File: src/rtl/xbox_pkg.sv
// Shared definitions for the XBOX memory-port arbiter.
//   XBOX_WORDS / WORD_W / BE_W : geometry of one memory line
//   arb_state_t                : arbiter FSM state (2-bit encoding)
//   mem_line_t                 : one memory line, XBOX_WORDS x WORD_W bits
package xbox_pkg;

  localparam int XBOX_WORDS = 8;
  localparam int WORD_W     = 32;
  localparam int BE_W       = 32;

  typedef enum logic [1:0] {
    ARB    = 2'd0,
    LOCKED = 2'd1
  } arb_state_t;

  typedef logic [XBOX_WORDS-1:0][WORD_W-1:0] mem_line_t;

endpackage

File: src/rtl/xbox_mem_arb_if.sv
// Bundle of every bus signal around the arbiter: the NUM_REQ engine request
// ports, the single shared xlr_mem port and the arbiter status outputs.
//   modport slave  : the arbiter itself
//   modport master : the environment (engines plus the memory)
interface xbox_mem_arb_if #(
  parameter int NUM_REQ            = 2,
  parameter int LOG2_LINES_PER_MEM = 4
);
  import xbox_pkg::*;

  localparam int IDX_W = $clog2(NUM_REQ);

  // engine side
  logic [NUM_REQ-1:0]                         req_valid;
  logic [NUM_REQ-1:0]                         req_rd;
  logic [NUM_REQ-1:0]                         req_wr;
  logic [NUM_REQ-1:0]                         req_lock;
  logic [NUM_REQ-1:0][LOG2_LINES_PER_MEM-1:0] req_addr;
  mem_line_t [NUM_REQ-1:0]                    req_wdata;
  logic [NUM_REQ-1:0][BE_W-1:0]               req_be;
  logic [NUM_REQ-1:0]                         req_ready;
  logic [NUM_REQ-1:0]                         rsp_valid;
  mem_line_t                                  rsp_rdata;

  // memory side
  logic [LOG2_LINES_PER_MEM-1:0]              xlr_mem_addr;
  mem_line_t                                  xlr_mem_wdata;
  logic [BE_W-1:0]                            xlr_mem_be;
  logic                                       xlr_mem_rd;
  logic                                       xlr_mem_wr;
  mem_line_t                                  xlr_mem_rdata;

  // status
  logic [IDX_W-1:0]                           owner;
  logic                                       locked;
  logic                                       lock_timeout;
  logic [NUM_REQ-1:0]                         illegal_req;

  modport slave (
    input  req_valid, req_rd, req_wr, req_lock, req_addr, req_wdata, req_be,
    input  xlr_mem_rdata,
    output req_ready, rsp_valid, rsp_rdata,
    output xlr_mem_addr, xlr_mem_wdata, xlr_mem_be, xlr_mem_rd, xlr_mem_wr,
    output owner, locked, lock_timeout, illegal_req
  );

  modport master (
    output req_valid, req_rd, req_wr, req_lock, req_addr, req_wdata, req_be,
    output xlr_mem_rdata,
    input  req_ready, rsp_valid, rsp_rdata,
    input  xlr_mem_addr, xlr_mem_wdata, xlr_mem_be, xlr_mem_rd, xlr_mem_wr,
    input  owner, locked, lock_timeout, illegal_req
  );

endinterface

File: src/rtl/xbox_mem_arb_rr_pick.sv
// Rotating-priority picker (rr_pick): purely combinational.
//   i_eligible  : requesters that may be granted this cycle
//   i_rr_ptr    : index holding highest priority; search goes upward and wraps
//   o_grant_oh  : one-hot grant
//   o_grant_idx : binary index of the grant
//   o_any       : some requester was picked
module xbox_mem_arb_rr_pick #(
  parameter  int N     = 2,
  localparam int IDX_W = $clog2(N)
) (
  input  logic [N-1:0]     i_eligible,
  input  logic [IDX_W-1:0] i_rr_ptr,
  output logic [N-1:0]     o_grant_oh,
  output logic [IDX_W-1:0] o_grant_idx,
  output logic             o_any
);

  logic [IDX_W:0]   w_sum;
  logic [IDX_W-1:0] w_idx;

  always_comb begin
    // NOTE: every output of a combinational block gets a default first so no
    // path leaves it unassigned, which would infer a latch.
    o_grant_oh  = '0;
    o_grant_idx = '0;
    o_any       = 1'b0;
    w_sum       = '0;
    w_idx       = '0;
    for (int k = 0; k < N; k++) begin
      // candidate = (rr_ptr + k) mod N, kept one bit wider to catch the wrap
      w_sum = {1'b0, i_rr_ptr} + (IDX_W+1)'(k);
      if (w_sum >= (IDX_W+1)'(N)) w_sum = w_sum - (IDX_W+1)'(N);
      w_idx = w_sum[IDX_W-1:0];
      if (!o_any && i_eligible[w_idx]) begin
        o_any             = 1'b1;
        o_grant_idx       = w_idx;
        o_grant_oh[w_idx] = 1'b1;
      end
    end
  end

endmodule

File: src/rtl/xbox_mem_arb.sv
// Round-robin arbiter sharing one xlr_mem port among NUM_REQ engines, with
// lock ownership for atomic read-modify-write sequences and a lock timeout.
//   clk, rst : clock and synchronous active-high reset
//   bus      : engine request ports, shared memory port and status outputs
//              (see xbox_mem_arb_if)
// Accesses issue combinationally in the grant cycle; read responses return on
// rsp_valid one cycle later with rsp_rdata passed straight from memory.
module xbox_mem_arb
  import xbox_pkg::*;
#(
  parameter int NUM_REQ            = 2,
  parameter int LOG2_LINES_PER_MEM = 4,
  parameter int LOCK_MAX           = 16
) (
  input  logic           clk,
  input  logic           rst,
  xbox_mem_arb_if.slave  bus
);

  localparam int IDX_W = $clog2(NUM_REQ);
  localparam int CNT_W = $clog2(LOCK_MAX);
  localparam logic [CNT_W-1:0] CNT_LAST = CNT_W'(LOCK_MAX - 1);

  arb_state_t         r_state, w_state_nxt;
  logic [IDX_W-1:0]   r_rr_ptr, r_owner, w_grant_idx;
  logic [CNT_W-1:0]   r_lock_cnt;
  logic [NUM_REQ-1:0] r_rsp_valid;
  logic [NUM_REQ-1:0] w_legal, w_eligible, w_grant_oh, w_ready, w_owner_mask;
  logic               w_any, w_grant, w_owner_lock, w_timeout;

  function automatic logic [IDX_W-1:0] wrap_inc(input logic [IDX_W-1:0] i_idx);
    return (i_idx == IDX_W'(NUM_REQ - 1)) ? '0 : i_idx + 1'b1;
  endfunction

  assign w_legal         = bus.req_valid & (bus.req_rd ^ bus.req_wr);
  assign bus.illegal_req = bus.req_valid & ~(bus.req_rd ^ bus.req_wr);
  assign w_owner_mask    = NUM_REQ'(1) << r_owner;
  assign w_owner_lock    = bus.req_lock[r_owner];

  xbox_mem_arb_rr_pick #(.N(NUM_REQ)) u_rr_pick (
    .i_eligible  (w_eligible),
    .i_rr_ptr    (r_rr_ptr),
    .o_grant_oh  (w_grant_oh),
    .o_grant_idx (w_grant_idx),
    .o_any       (w_any)
  );

  // Nothing issues while reset is asserted.
  assign w_grant = w_any & ~rst;
  assign w_ready = w_grant ? w_grant_oh : '0;

  // State register
  always_ff @(posedge clk) begin
    // NOTE: sequential state uses non-blocking assignments so every register
    // samples pre-edge values regardless of statement order.
    if (rst) r_state <= ARB;
    else     r_state <= w_state_nxt;
  end

  // Next-state logic. Release is checked every locked cycle, with or without
  // an access, so an idle owner dropping req_lock frees the port at once.
  always_comb begin
    w_state_nxt = r_state;
    case (r_state)
      ARB:     if (w_grant && bus.req_lock[w_grant_idx]) w_state_nxt = LOCKED;
      LOCKED:  if (!w_owner_lock || r_lock_cnt == CNT_LAST) w_state_nxt = ARB;
      default: w_state_nxt = ARB;
    endcase
  end

  // Output logic. A timeout is only a forced release: an owner dropping
  // req_lock on the last allowed cycle is an ordinary release.
  always_comb begin
    w_eligible = w_legal;
    w_timeout  = 1'b0;
    case (r_state)
      ARB:     w_eligible = w_legal;
      LOCKED: begin
        w_eligible = w_legal & w_owner_mask;
        w_timeout  = w_owner_lock && (r_lock_cnt == CNT_LAST);
      end
      default: w_eligible = '0;
    endcase
  end

  // Pointer, owner, lock counter and read-response pipeline
  always_ff @(posedge clk) begin
    if (rst) begin
      r_rr_ptr    <= '0;
      r_owner     <= '0;
      r_lock_cnt  <= '0;
      r_rsp_valid <= '0;
    end else begin
      if (w_grant)        r_rr_ptr <= wrap_inc(w_grant_idx);
      else if (w_timeout) r_rr_ptr <= wrap_inc(r_owner);
      if (w_grant) r_owner <= w_grant_idx;
      // counts cycles spent in LOCKED; zero on entry
      r_lock_cnt  <= (r_state == LOCKED && w_state_nxt == LOCKED) ?
                     r_lock_cnt + 1'b1 : '0;
      r_rsp_valid <= w_ready & bus.req_rd;
    end
  end

  // Memory drive: granted requester's fields, otherwise all zero
  always_comb begin
    bus.xlr_mem_addr  = '0;
    bus.xlr_mem_wdata = '0;
    bus.xlr_mem_be    = '0;
    bus.xlr_mem_rd    = 1'b0;
    bus.xlr_mem_wr    = 1'b0;
    if (w_grant) begin
      bus.xlr_mem_addr  = bus.req_addr[w_grant_idx];
      bus.xlr_mem_wdata = bus.req_wdata[w_grant_idx];
      bus.xlr_mem_be    = bus.req_be[w_grant_idx];
      bus.xlr_mem_rd    = bus.req_rd[w_grant_idx];
      bus.xlr_mem_wr    = bus.req_wr[w_grant_idx];
    end
  end

  assign bus.req_ready    = w_ready;
  assign bus.rsp_valid    = r_rsp_valid;
  assign bus.rsp_rdata    = bus.xlr_mem_rdata;
  assign bus.owner        = r_owner;
  assign bus.locked       = (r_state == LOCKED);
  assign bus.lock_timeout = w_timeout & ~rst;

endmodule

File: src/flat_wrapper.sv
// flat-port wrapper written by rule: the top's interface ports become plain ports
module xbox_mem_arb_flat import xbox_pkg::*;
#(
  parameter int NUM_REQ            = 2,
  parameter int LOG2_LINES_PER_MEM = 4,
  parameter int LOCK_MAX           = 16
)
  (clk, rst, bus_req_valid, bus_req_rd, bus_req_wr, bus_req_lock, bus_req_addr, bus_req_wdata, bus_req_be, bus_xlr_mem_rdata, bus_req_ready, bus_rsp_valid, bus_rsp_rdata, bus_xlr_mem_addr, bus_xlr_mem_wdata, bus_xlr_mem_be, bus_xlr_mem_rd, bus_xlr_mem_wr, bus_owner, bus_locked, bus_lock_timeout, bus_illegal_req);
  xbox_mem_arb_if #(.NUM_REQ(NUM_REQ), .LOG2_LINES_PER_MEM(LOG2_LINES_PER_MEM)) bus_i ();
  input  logic clk;
  input  logic rst;
  input wire logic [$bits(bus_i.req_valid)-1:0] bus_req_valid;
  input wire logic [$bits(bus_i.req_rd)-1:0] bus_req_rd;
  input wire logic [$bits(bus_i.req_wr)-1:0] bus_req_wr;
  input wire logic [$bits(bus_i.req_lock)-1:0] bus_req_lock;
  input wire logic [$bits(bus_i.req_addr)-1:0] bus_req_addr;
  input wire logic [$bits(bus_i.req_wdata)-1:0] bus_req_wdata;
  input wire logic [$bits(bus_i.req_be)-1:0] bus_req_be;
  input wire logic [$bits(bus_i.xlr_mem_rdata)-1:0] bus_xlr_mem_rdata;
  output wire logic [$bits(bus_i.req_ready)-1:0] bus_req_ready;
  output wire logic [$bits(bus_i.rsp_valid)-1:0] bus_rsp_valid;
  output wire logic [$bits(bus_i.rsp_rdata)-1:0] bus_rsp_rdata;
  output wire logic [$bits(bus_i.xlr_mem_addr)-1:0] bus_xlr_mem_addr;
  output wire logic [$bits(bus_i.xlr_mem_wdata)-1:0] bus_xlr_mem_wdata;
  output wire logic [$bits(bus_i.xlr_mem_be)-1:0] bus_xlr_mem_be;
  output wire logic [$bits(bus_i.xlr_mem_rd)-1:0] bus_xlr_mem_rd;
  output wire logic [$bits(bus_i.xlr_mem_wr)-1:0] bus_xlr_mem_wr;
  output wire logic [$bits(bus_i.owner)-1:0] bus_owner;
  output wire logic [$bits(bus_i.locked)-1:0] bus_locked;
  output wire logic [$bits(bus_i.lock_timeout)-1:0] bus_lock_timeout;
  output wire logic [$bits(bus_i.illegal_req)-1:0] bus_illegal_req;
  assign bus_i.req_valid = bus_req_valid;
  assign bus_i.req_rd = bus_req_rd;
  assign bus_i.req_wr = bus_req_wr;
  assign bus_i.req_lock = bus_req_lock;
  assign bus_i.req_addr = bus_req_addr;
  assign bus_i.req_wdata = bus_req_wdata;
  assign bus_i.req_be = bus_req_be;
  assign bus_i.xlr_mem_rdata = bus_xlr_mem_rdata;
  assign bus_req_ready = bus_i.req_ready;
  assign bus_rsp_valid = bus_i.rsp_valid;
  assign bus_rsp_rdata = bus_i.rsp_rdata;
  assign bus_xlr_mem_addr = bus_i.xlr_mem_addr;
  assign bus_xlr_mem_wdata = bus_i.xlr_mem_wdata;
  assign bus_xlr_mem_be = bus_i.xlr_mem_be;
  assign bus_xlr_mem_rd = bus_i.xlr_mem_rd;
  assign bus_xlr_mem_wr = bus_i.xlr_mem_wr;
  assign bus_owner = bus_i.owner;
  assign bus_locked = bus_i.locked;
  assign bus_lock_timeout = bus_i.lock_timeout;
  assign bus_illegal_req = bus_i.illegal_req;
  xbox_mem_arb #(.NUM_REQ(NUM_REQ), .LOG2_LINES_PER_MEM(LOG2_LINES_PER_MEM), .LOCK_MAX(LOCK_MAX)) u_core (.clk(clk), .rst(rst), .bus(bus_i));
endmodule
File: config.mk
export PLATFORM = ihp-sg13g2
export DESIGN_NAME = xbox_mem_arb_flat
export DESIGN_NICKNAME = d
export VERILOG_FILES = /design/src/rtl/xbox_pkg.sv /design/src/rtl/xbox_mem_arb_if.sv /design/src/rtl/xbox_mem_arb_rr_pick.sv /design/src/rtl/xbox_mem_arb.sv /design/src/flat_wrapper.sv
export SDC_FILE = /design/constraint.sdc
export NUM_CORES = 1
export LEC_CHECK = 0
export ABC_AREA = 1
export ABC_CLOCK_PERIOD_IN_PS = 2300
export BUFFER_PORTS_ARGS = -buffer_cell sg13g2_buf_2
export CORE_AREA = 18 18 464 467
export CTS_CLUSTER_SIZE = 8
export DETAILED_ROUTE_END_ITERATION = 12
export DIE_AREA = 0 0 482 485
export PLACE_DENSITY = 0.3
export SLEW_MARGIN = 20
export SYNTH_ARGS = -nofsm -noshare
export SYNTH_HDL_FRONTEND = slang
export SYNTH_SLANG_ARGS = --single-unit
File: constraint.sdc
create_clock -name clk -period 2.3 [get_ports clk]
set_clock_uncertainty 0.1 [all_clocks]
set_input_delay 0.46 -clock clk [delete_from_list [all_inputs] [get_ports clk]]
set_output_delay 0.46 -clock clk [all_outputs]
set_load 0.1 [all_outputs]
File: ihp-sg13g2_excerpts/config.mk
# From ihp-sg13g2/config.mk (excerpt)
# A value set with ?= is a default, which the design's own settings replace.
export DONT_USE_CELLS += \
sg13g2_lgcp_1 \
sg13g2_sighold \
sg13g2_slgcp_1 \
sg13g2_dfrbp_2
export IO_PLACER_V ?= Metal2
export IO_PLACER_H ?= Metal3
export CORE_MARGIN ?= 17.5
export PLACE_DENSITY ?= 0.65
export MIN_ROUTING_LAYER    ?= Metal2
export MAX_ROUTING_LAYER    ?= Metal5
File: ihp-sg13g2_excerpts/tech.lef
# From ihp-sg13g2/lef/sg13g2_tech.lef (excerpt)
LAYER Metal2
  TYPE ROUTING ;
  DIRECTION VERTICAL ;
  PITCH 0.48 ;
  WIDTH 0.20 ;
END Metal2
LAYER Metal3
  TYPE ROUTING ;
  DIRECTION HORIZONTAL ;
  PITCH 0.42 ;
  WIDTH 0.20 ;
END Metal3
LAYER Metal4
  TYPE ROUTING ;
  DIRECTION VERTICAL ;
  PITCH 0.48 ;
  WIDTH 0.20 ;
END Metal4
LAYER Metal5
  TYPE ROUTING ;
  DIRECTION HORIZONTAL ;
  PITCH 0.42 ;
  WIDTH 0.20 ;
END Metal5
# From ihp-sg13g2/lef/sg13g2_stdcell.lef (excerpt)
SITE CoreSite
  CLASS CORE ;
  SIZE 0.48 BY 3.78 ;
END CoreSite
File: ihp-sg13g2_excerpts/setRC.tcl
# From ihp-sg13g2/setRC.tcl (excerpt)
# Resistance in kohm and capacitance in pF, per um of wire. Final timing uses extracted values instead.
set_layer_rc -layer Metal2 -resistance 2.53519E-03 -capacitance 1.69121E-04
set_layer_rc -layer Metal3 -resistance 1.54329E-03 -capacitance 1.82832E-04
set_layer_rc -layer Metal4 -resistance 6.31424E-04 -capacitance 1.66454E-04
set_layer_rc -layer Metal5 -resistance 6.84051E-04 -capacitance 8.57431E-05
set_wire_rc -signal -resistance 2.07259E-03 -capacitance 1.73072E-04
set_wire_rc -clock -resistance 2.48603E-03 -capacitance 1.44812E-04
File: ihp-sg13g2_excerpts/cells.lib
/* Excerpt of the cell library that the flow read, with its values unchanged. It holds, for a
   selection of cell families, the type with the most instances after synthesis. Some cells of the
   worst setup path after layout are included. Delay tables are given for some arcs of that path.
   Everything else is left out. */
/* ihp-sg13g2/lib/sg13g2_stdcell_typ_1p20V_25C.lib */
library (sg13g2_stdcell_typ_1p20V_25C) {
  delay_model : table_lookup;
  capacitive_load_unit (1,pf);
  leakage_power_unit : "1pW";
  time_unit : "1ns";
  voltage_unit : "1V";
  input_threshold_pct_fall : 50;
  input_threshold_pct_rise : 50;
  nom_temperature : 25;
  nom_voltage : 1.2;
  output_threshold_pct_fall : 50;
  output_threshold_pct_rise : 50;
  slew_lower_threshold_pct_fall : 20;
  slew_lower_threshold_pct_rise : 20;
  slew_upper_threshold_pct_fall : 80;
  slew_upper_threshold_pct_rise : 80;
  operating_conditions (sg13g2_stdcell_typ_1p20V_25C) {
    process : 1;
    temperature : 25;
    voltage : 1.2;
  }
  lu_table_template (TIMING_DELAY_7x7ds1) {
    variable_1 : input_net_transition;
    variable_2 : total_output_net_capacitance;
  }
  cell (sg13g2_buf_1) {
    area : 7.2576;
    cell_leakage_power : 110.317;
    pin (X) {
      direction : "output";
      function : "A";
    }
    pin (A) {
      direction : "input";
      capacitance : 0.00226339;
    }
  }
  cell (sg13g2_buf_8) {
    area : 23.5872;
    pin (X) {
      direction : "output";
      function : "A";
      timing () {
        related_pin : "A";
        timing_sense : positive_unate;
        timing_type : combinational;
        cell_rise (TIMING_DELAY_7x7ds1) {
          index_1 ("0.0186, 0.0966, 0.174, 0.3294, 0.6408, 1.263, 2.5074");
          index_2 ("0.001, 0.1872, 0.312, 0.5184, 0.864, 1.44, 2.4");
          values ( \
            "0.0558704, 0.128711, 0.172578, 0.244419, 0.365035, 0.565099, 0.898737", \
            "0.0936785, 0.167695, 0.211413, 0.283443, 0.403843, 0.604508, 0.938082", \
            "0.118276, 0.194256, 0.23788, 0.309986, 0.430223, 0.630608, 0.964049", \
            "0.153844, 0.234287, 0.277558, 0.348997, 0.468887, 0.668695, 1.00243", \
            "0.202884, 0.292883, 0.335451, 0.406911, 0.526009, 0.725633, 1.05896", \
            "0.269509, 0.377137, 0.419155, 0.489546, 0.608051, 0.806617, 1.13888", \
            "0.359444, 0.487487, 0.536873, 0.606497, 0.725066, 0.923544, 1.25452" \
          );
        }
      }
    }
    pin (A) {
      direction : "input";
      capacitance : 0.00856578;
    }
  }
  cell (sg13g2_dfrbpq_1) {
    area : 48.9888;
    cell_leakage_power : 510.516;
    pin (Q) {
      direction : "output";
      function : "IQ";
    }
    pin (CLK) {
      direction : "input";
      capacitance : 0.00276968;
    }
    pin (D) {
      direction : "input";
      capacitance : 0.00141962;
    }
    pin (RESET_B) {
      direction : "input";
      capacitance : 0.00508666;
    }
    ff (IQ,IQN) {
      clear : "RESET_B'";
      clocked_on : "CLK";
      next_state : "D";
    }
  }
  cell (sg13g2_inv_1) {
    area : 5.4432;
    cell_leakage_power : 63.0032;
    pin (Y) {
      direction : "output";
      function : "!(A)";
    }
    pin (A) {
      direction : "input";
      capacitance : 0.00286745;
    }
  }
  cell (sg13g2_nand2_1) {
    area : 7.2576;
    cell_leakage_power : 81.2456;
    pin (Y) {
      direction : "output";
      function : "!(A*B)";
    }
    pin (A) {
      direction : "input";
      capacitance : 0.00288593;
    }
    pin (B) {
      direction : "input";
      capacitance : 0.00297812;
    }
  }
  cell (sg13g2_nand2_2) {
    area : 10.8864;
    pin (Y) {
      direction : "output";
      function : "!(A*B)";
      timing () {
        related_pin : "A";
        timing_sense : negative_unate;
        timing_type : combinational;
        cell_rise (TIMING_DELAY_7x7ds1) {
          index_1 ("0.0186, 0.0966, 0.174, 0.3294, 0.6408, 1.263, 2.5074");
          index_2 ("0.001, 0.0468, 0.078, 0.1296, 0.216, 0.36, 0.6");
          values ( \
            "0.0204448, 0.0866931, 0.130066, 0.201709, 0.321519, 0.521535, 0.854174", \
            "0.0389719, 0.129352, 0.17423, 0.246253, 0.366263, 0.566894, 0.898911", \
            "0.0479238, 0.162963, 0.213153, 0.287989, 0.408361, 0.608127, 0.94122", \
            "0.0586559, 0.215349, 0.278572, 0.365618, 0.493871, 0.696396, 1.0294", \
            "0.0700427, 0.290943, 0.376267, 0.490198, 0.644725, 0.866484, 1.20814", \
            "0.0791267, 0.387389, 0.510154, 0.665455, 0.870482, 1.14542, 1.53377", \
            "0.0791996, 0.503868, 0.678895, 0.90381, 1.19155, 1.56492, 2.05927" \
          );
        }
      }
    }
    pin (A) {
      direction : "input";
      capacitance : 0.00559162;
    }
    pin (B) {
      direction : "input";
      capacitance : 0.00571313;
    }
  }
  cell (sg13g2_nor2_1) {
    area : 7.2576;
    cell_leakage_power : 82.9235;
    pin (Y) {
      direction : "output";
      function : "!(A+B)";
    }
    pin (A) {
      direction : "input";
      capacitance : 0.00304068;
    }
    pin (B) {
      direction : "input";
      capacitance : 0.00291906;
    }
  }
  cell (sg13g2_nor3_2) {
    area : 16.3296;
    pin (Y) {
      direction : "output";
      function : "!(A+B+C)";
      timing () {
        related_pin : "A";
        timing_sense : negative_unate;
        timing_type : combinational;
        cell_rise (TIMING_DELAY_7x7ds1) {
          index_1 ("0.0186, 0.0966, 0.174, 0.3294, 0.6408, 1.263, 2.5074");
          index_2 ("0.001, 0.0468, 0.078, 0.1296, 0.216, 0.36, 0.6");
          values ( \
            "0.0698204, 0.274513, 0.411829, 0.638429, 1.01783, 1.65016, 2.70379", \
            "0.0948904, 0.301871, 0.439684, 0.66699, 1.04692, 1.67923, 2.73304", \
            "0.109775, 0.323608, 0.461461, 0.688967, 1.06903, 1.70201, 2.75691", \
            "0.128533, 0.362803, 0.502901, 0.731004, 1.11134, 1.74478, 2.79978", \
            "0.149125, 0.428172, 0.57874, 0.814054, 1.19694, 1.83053, 2.88534", \
            "0.168562, 0.527175, 0.698296, 0.957682, 1.35908, 2.00138, 3.05584", \
            "0.199321, 0.666973, 0.881741, 1.18385, 1.63132, 2.31513, 3.39595" \
          );
        }
      }
    }
    pin (A) {
      direction : "input";
      capacitance : 0.00575969;
    }
    pin (B) {
      direction : "input";
      capacitance : 0.0057518;
    }
    pin (C) {
      direction : "input";
      capacitance : 0.00557185;
    }
  }
}
After elaboration in Yosys (flattened, before gate mapping)
Cells that the tools add are included.
{ "op_classes": {"mux": 45, "shifts": 1, "n_reduce_logical": 12, "addsub": 6, "eq_ne": 3, "n_lt_le_gt_ge": 8, "bitwise": 11} }
{ "op_table": {"columns": ["op", "count"], "rows": [
  ["2-to-1 mux 256 bit", 3],
  ["2-to-1 mux 32 bit", 3],
  ["2-to-1 mux 1 bit", 27],
  ["2-to-1 mux 4 bit", 3],
  ["2-to-1 mux 2 bit", 5],
  ["bitwise AND 2 bit", 4],
  ["less-than comparator 1 x 2 -> 1 bit (second input constant)", 4],
  ["case mux 2 bit (2 select lines)", 2],
  ["logical AND 1 bit", 6],
  ["adder 4 x 1 -> 4 bit (second input constant)", 1],
  ["== test 2 x 1 -> 1 bit (second input constant)", 2],
  ["== test 4 bit (second input constant)", 1],
  ["adder 1 bit (second input constant)", 2],
  ["adder 1 x 1 -> 2 bit (second input constant)", 1],
  ["bitwise AND 1 bit", 2],
  ["demux 1 bit (select 1 bit)", 2],
  [">= comparator 1 bit (second input constant)", 2],
  [">= comparator 1 x 2 -> 1 bit (second input constant)", 1],
  [">= comparator 2 bit (second input constant)", 1],
  ["logical NOT 1 bit", 2],
  ["logical NOT 2 bit", 1],
  ["NOT 1 bit", 2],
  ["NOT 2 bit", 1],
  ["bitwise OR 2 bit", 1],
  ["6 further kinds", 7]
]} }
{ "word_totals": {"word_cells": 91, "ff_bits": 10, "input_bits": 850, "out_inout_bits": 559} }

Logic depth before layout (Yosys ltp)
{ "depth": {"word_depth": 19, "ltp_mapped": 11, "ltp_nobuf": 8} }

Cells and area by module
A second synthesis with hierarchy kept.
{ "unflattened": {"hier_cells": 1307, "area_unflattened_um2": 13461.0} }
{ "by_module_without_submodules": {"columns": ["module", "area_each_um2", "n_inst", "cells_per_inst", "seq_area_each_um2"], "rows": [
  ["xbox_mem_arb", 13386.6, 1, 1300, 440.9],
  ["xbox_mem_arb_rr_pick", 74.4, 1, 7, 0.0]
]} }

Worst setup path before layout
Ideal clock, no wire load.
{ "synth_path": {"path_type": "register to output", "startpoint": "register u_core.r_owner (netlist: u_core.bus.owner)", "endpoint": "output bus_xlr_mem_addr[0]", "path_slack_ns": -0.346, "required_time_ns": 1.740, "stages_incl_launch_ff": 11, "t_arrival_ns": 2.086, "n_path_buf": 2, "path_cell_list": "dfrbpq_1 -> inv_1 -> a21oi_1 -> nand2_2 -> inv_2 -> nand2_2 -> buf_8 -> inv_8 -> buf_4 -> nor2_1 -> nor3_1"} }
{ "synth_via": {"elab_chain_len": 12, "word_cells_on_any_way": 17, "cone_classes": "1 x shift; 12 x mux; 2 x bitwise; 2 x reduce/logical"} }
{ "synth_rtl": {"columns": ["element", "line", "text"], "rows": [
  ["start: declaration", "xbox_mem_arb.sv:25", "logic [IDX_W-1:0] r_rr_ptr, r_owner, w_grant_idx;"],
  ["start signal: assignment", "xbox_mem_arb.sv:96", "if (w_grant) r_owner <= w_grant_idx;"],
  ["<< shifter 1 x 1 -> 2 bit *", "xbox_mem_arb.sv:37", "assign w_owner_mask = NUM_REQ'(1) << r_owner;"],
  ["bitwise AND 2 bit *", "xbox_mem_arb.sv:79", "w_eligible = w_legal & w_owner_mask;"],
  ["case mux 2 bit (2 select lines) *", "xbox_mem_arb.sv:76", "case (r_state)"],
  ["2-to-1 mux 1 bit (implied by the code) (2 in series)", "xbox_mem_arb_rr_pick.sv:34", "if (!o_any && i_eligible[w_idx]) begin"],
  ["2-to-1 mux 1 bit", "xbox_mem_arb_rr_pick.sv:34", null],
  ["logical NOT 1 bit", "xbox_mem_arb_rr_pick.sv:34", null],
  ["logical AND 1 bit", "xbox_mem_arb_rr_pick.sv:34", null],
  ["2-to-1 mux 1 bit", "xbox_mem_arb_rr_pick.sv:34", null],
  ["2-to-1 mux 4 bit (implied by the code) (2 in series)", "xbox_mem_arb.sv:112", "bus.xlr_mem_addr = bus.req_addr[w_grant_idx];"],
  ["2-to-1 mux 4 bit *", "xbox_mem_arb.sv:111", "if (w_grant) begin"],
  ["end: declaration", "flat_wrapper.sv:23", "output wire logic [$bits(bus_i.xlr_mem_addr)-1:0] bus_xlr_mem_addr;"]
]} }
Every way passes the cells marked *; elsewhere a longest branch is shown, timed or not. The select of a mux whose other input is x is not followed.

Worst setup path in the final report
{ "layout_path": {"startpoint": "input bus_req_wr[1]", "endpoint": "output bus_xlr_mem_wdata[114]"} }
{ "layout_via": {"elab_chain_len": 13, "word_cells_on_any_way": 18, "cone_classes": "12 x mux; 4 x bitwise; 2 x reduce/logical"} }
{ "layout_rtl": {"columns": ["element", "line", "text"], "rows": [
  ["start: declaration", "flat_wrapper.sv:14", "input wire logic [$bits(bus_i.req_wr)-1:0] bus_req_wr;"],
  ["XOR 2 bit *", "xbox_mem_arb.sv:35", "assign w_legal = bus.req_valid & (bus.req_rd ^ bus.req_wr);"],
  ["bitwise AND 2 bit *", "xbox_mem_arb.sv:35", null],
  ["bitwise AND 2 bit", "xbox_mem_arb.sv:79", null],
  ["case mux 2 bit (2 select lines) *", "xbox_mem_arb.sv:76", null],
  ["2-to-1 mux 1 bit (implied by the code) (2 in series)", "xbox_mem_arb_rr_pick.sv:34", null],
  ["2-to-1 mux 1 bit", "xbox_mem_arb_rr_pick.sv:34", null],
  ["logical NOT 1 bit", "xbox_mem_arb_rr_pick.sv:34", null],
  ["logical AND 1 bit", "xbox_mem_arb_rr_pick.sv:34", null],
  ["2-to-1 mux 1 bit", "xbox_mem_arb_rr_pick.sv:34", null],
  ["2-to-1 mux 256 bit (implied by the code) (2 in series)", "xbox_mem_arb.sv:113", "bus.xlr_mem_wdata = bus.req_wdata[w_grant_idx];"],
  ["2-to-1 mux 256 bit *", "xbox_mem_arb.sv:111", null],
  ["end: declaration", "flat_wrapper.sv:24", "output wire logic [$bits(bus_i.xlr_mem_wdata)-1:0] bus_xlr_mem_wdata;"]
]} }
Marks and branches as above.

The excerpt's cells in the synthesized netlist
{ "synth_cell_usage": {"columns": ["lib_cell", "count", "total_area_um2"], "rows": [
  ["nor2_1", 327, 2373.2],
  ["nor3_2", 270, 4409.0],
  ["buf_1", 257, 1865.2],
  ["buf_8", 67, 1580.3],
  ["inv_1", 12, 65.3],
  ["nand2_1", 11, 79.8],
  ["dfrbpq_1", 9, 440.9],
  ["nand2_2", 2, 21.8],
  ["other types (15)", 352, 4000.8],
  ["total", 1307, 14836.3]
]} }

Slew, load and delay along the final worst setup path
Loads are pin plus wire capacitance. Wire resistance can move a delay away from a plain table lookup.
{ "layout_launch": {"path_type": "input to output", "input_arrival_ns": 0.4600} }
{ "layout_path_arcs": {"columns": ["lib_cell", "arc", "edge_in_out", "wire_delay_in_ns", "in_slew_ns", "output_load_pF", "arc_delay_ns"], "rows": [
  ["buf_16", "A -> X", "rise -> rise", 0.0006, 0.0013, 0.0113, 0.0496],
  ["xor2_1", "A -> X", "rise -> rise", 0.0002, 0.0160, 0.0372, 0.2833],
  ["buf_8", "A -> X", "rise -> rise", 0.0025, 0.3258, 0.0145, 0.1588],
  ["nand2_2", "A -> Y", "rise -> fall", 0.0003, 0.0355, 0.0106, 0.0542],
  ["buf_2", "A -> X", "fall -> fall", 0.0000, 0.0446, 0.0106, 0.0860],
  ["nand2_2", "A -> Y", "fall -> rise", 0.0002, 0.0293, 0.0069, 0.0320],
  ["nand2_2", "A -> Y", "rise -> fall", 0.0001, 0.0275, 0.0251, 0.0839],
  ["buf_8", "A -> X", "fall -> fall", 0.0007, 0.0862, 0.0375, 0.1080],
  ["buf_16", "A -> X", "fall -> fall", 0.0008, 0.0307, 0.0494, 0.0769],
  ["buf_16", "A -> X", "fall -> fall", 0.0024, 0.0252, 0.0995, 0.0809],
  ["buf_16", "A -> X", "fall -> fall", 0.0074, 0.0366, 0.0696, 0.0832],
  ["buf_8", "A -> X", "fall -> fall", 0.0016, 0.0287, 0.0136, 0.0723],
  ["nor3_2", "A -> Y", "fall -> rise", 0.0001, 0.0210, 0.0272, 0.1873],
  ["buf_8", "A -> X", "rise -> rise", 0.0011, 0.1992, 0.0193, 0.1315],
  ["buf_16", "A -> X", "rise -> rise", 0.0003, 0.0315, 0.1084, 0.0821]
]} }
{ "layout_path_end": {"t_arrival_ns": 2.0513, "required_time_ns": 1.7400, "path_slack_ns": -0.3113} }

==> out/results.ini <==
[global_route]
grt_pass1_vias=13400
antenna_found_initial=0
grt_max_degree=9
gr-total-overflow=0
grt_pass1_wl_um=167000
grt_usage=0.0717

[routing]
vias=12000
postRouteAntennaNets=0
wirelength_um=138000
wl_metal4_um=1980
drc_errors=0
metal2_length_um=62200
wl_metal3_um=70500
wire_per_inst_um=59.8
vias_per_cell=5.20
drt-pass1-iter-count=4
drt_iter0_drc=536

[outcome]
violations=negative setup slack
status=finished, violations left

[place]
dpl.cell_count=2218
numPortBuffers=896
dpl_cell_area_sq_um=36200
dp_hpwl_um=129000
place_congestion=0.622

[yosys]
synth_top_area_share=0.297
yosysWarnings=1
synth_cell_type_count=23
synthFlopType=dfrbpq_1
synth-simple-area-share=0.688
syn_area_sq_um=14800
synth_xor_area_frac=0.00196
synthTopCellsByCount=nor2_1, nor2_2, nor3_2
yosysMostFrequentCell=nor2_1
ys_ff_latch=9
synth_comb_area_leader=simple AND/OR/NAND/NOR gates
netlist.top_cell.by_area=nor3_2
synthMuxAreaShare=0
synth_cells=1307
synth-compound-area-share=0.00245
ys_seq_area_frac=0.0297
avgSynthCellArea_sq_um=11.4
netlist_top_cells_area=nor3_2, nor2_2, nor2_1

[worst_hold_path]
hold_path_class=flip-flop to flip-flop
hold_start=u_core.r_lock_cnt[0]$_SDFF_PP0_

[clocking]
worstSkewPairLatency_ns=0.12
root_buffer=buf_16
clk_path_buf_depth=2
clk_pin_slew_worst_paths_ns=0.02
htreeDepth=1
cts_buffers=3
cts_sinks=9
cts_tree=built

[sta]
setup_violations=296
hold_violations=0
setup_slack_ns=-0.311
layout_min_cycle_time_ns=2.61
rsz0062_at_grt=true
max_freq_mhz=383
drv_fanout=0
relSlewSlack=0.862
worstMarginPinSlew_ns=0.346
post-route-period-util=1.14
drv_slew=0

[cells_and_area]
diodes=0
final_nets=3155
area_growth_pct=168
design_area_sq_um=39800
drive_gt1_frac=0.816
nFillCells=14100
final-instance-count-excl-fill=2304

[critical_path]
cpMostUsedCell=buf_16
start_kind=primary input
worstPathRequired_ns=1.74
arrival_ns=2.05
setup.worst_path.end_class=output port
path_cells=buf_16, xor2_1, buf_8, nand2_2, buf_2, nand2_2, nand2_2, buf_8, buf_16, buf_16, buf_16, buf_8, nor3_2, buf_8, buf_16
crit_fanout=8
rrSetupSlack_ns=0.19
r2r-start=u_core.bus.owner$_SDFFE_PP0P_
slowest_stage=xor2_1
critPathKind=primary input to output port
slowest_delay_ns=0.28
crit_path_start=bus_req_wr[1]

[power_and_ir_drop]
power_frac_seq=0.037
ir_worst_vdd_mv=3.33
p_leak_nw=10600
switchingPower_w=0.00285
power.density_nw_per_um2=154
p_total_w=0.00612
p_int_w=0.00326
combPwrFrac=0.921
switching_share=0.466
power_frac_clock=0.042

[die]
core_area_sq_um=199000
die_height_um=485
start_util=0.0747
tapCellCount=0
dieArea_sq_um=234000
num_io_pins=1409
num_rows=118
die_w_um=482

[job]
maxCapViolCount=0

final cells by class:
type / count / area (sq um) / area share
inverters: 14 / 107 / 0.00269
clock buffers: 3 / 136 / 0.00342
tie cells: 9 / 65.3 / 0.00164
clock inverters: 1 / 5.44 / 0.000137
flip-flops and latches: 9 / 443 / 0.0111
repair buffers: 1340 / 28400 / 0.714
multi-input cells: 928 / 10600 / 0.267
metrics by stage:
step,hold WS (ns),setup WS [ns],util,setup TNS [ns]
5_1_grt,0.192,-0.504,0.200,-111.72
4_1_cts,0.170,-0.385,0.191,-87.78
3_3_place_gp,0.162,-0.501,0.182,-98.42
3_5_place_dp,0.163,-0.505,0.182,-100.43
2_1_floorplan,0.146,-0.0222,-,-0.0222
6_report,0.163,-0.311,0.200,-54.39
routing by layer:
layer / track usage / vias to the layer above / share of wire
Metal4: 0.00191 / 46 / 0.014
Metal3: 0.134 / 196 / 0.51
Metal5: 0.00598 / - / 0.022
Metal2: 0.145 / 5851 / 0.45
Metal1: - / 5878 / -
critical path: cells and delay by family:
family / cells / cell delay [ns]
and+or+nand+nor: 4 / 0.35
xor gates and xnor gates: 1 / 0.28
buffers and inverters: 10 / 0.93
final timing paths:
kind	end	cells past startpoint
worst max-delay path	bus_xlr_mem_wdata[114]	15
worst min-delay path	u_core.r_lock_cnt[0]$_SDFF_PP0_	1
worst max register to register	u_core.r_state[0]$_SDFF_PP0_	25
worst min register to register	u_core.r_lock_cnt[0]$_SDFF_PP0_	1
kinds of logic (layout without fill, tap and decap cells):
family,after synthesis,in the layout
simple gates,922,922
xor+xnor,2,2
buf+inv,369,1358
flops,9,9
compound gates,4,4
other cells,1,9
state kept, by name, indices dropped and copies added (netlist names):
register	cells
u_core.r_rr_ptr	1
u_core.r_lock_cnt	4
u_core.r_state	1
u_core.bus.owner	1
u_core.bus.rsp_valid	2
what timing repair did:
action,in CTS,in global routing
endpoints found under the hold margin,0,0
pin swaps,116,155
setup endpoints to repair,295,297
hold buffers,0,0
resized for setup,147,151
setup buffers,58,38
power by group through the flow:
| stage | sequential (W) | clock, W | combinational [W] |
|---|---|---|---|
| finish | 0.000226 | 0.000258 | 0.00564 |
| global route | 0.000226 | 0.000261 | 0.00586 |
| CTS | 0.000226 | 0.000251 | 0.00544 |
| detailed placement | 0.000227 | 0 | 0.00522 |
| global placement | 0.000227 | 0 | 0.00523 |
| floorplan | 0.000235 | 0 | 0.00316 |
layout by cell type (no fill, tap or decap):
master    count
xor2_1        2
buf_16      368
a21oi_1       3
inv_1        13
nand2b_2      1
nand3b_1      1
inv_2         1
buf_4        24
nor2_1      283
nor2_2      315
o21ai_1       1
dfrbpq_1      8
nand2_2       5
nand2_1       8
tiehi         9
dfrbpq_2      1
nor3_1        3
nor2b_1       1
nor2b_2       1
nand3_1      10
buf_1        82
buf_8       206
inv_16        1
buf_2       663
nand2b_1      1
nor3_2      293
Power figures use the tool's default switching activity.
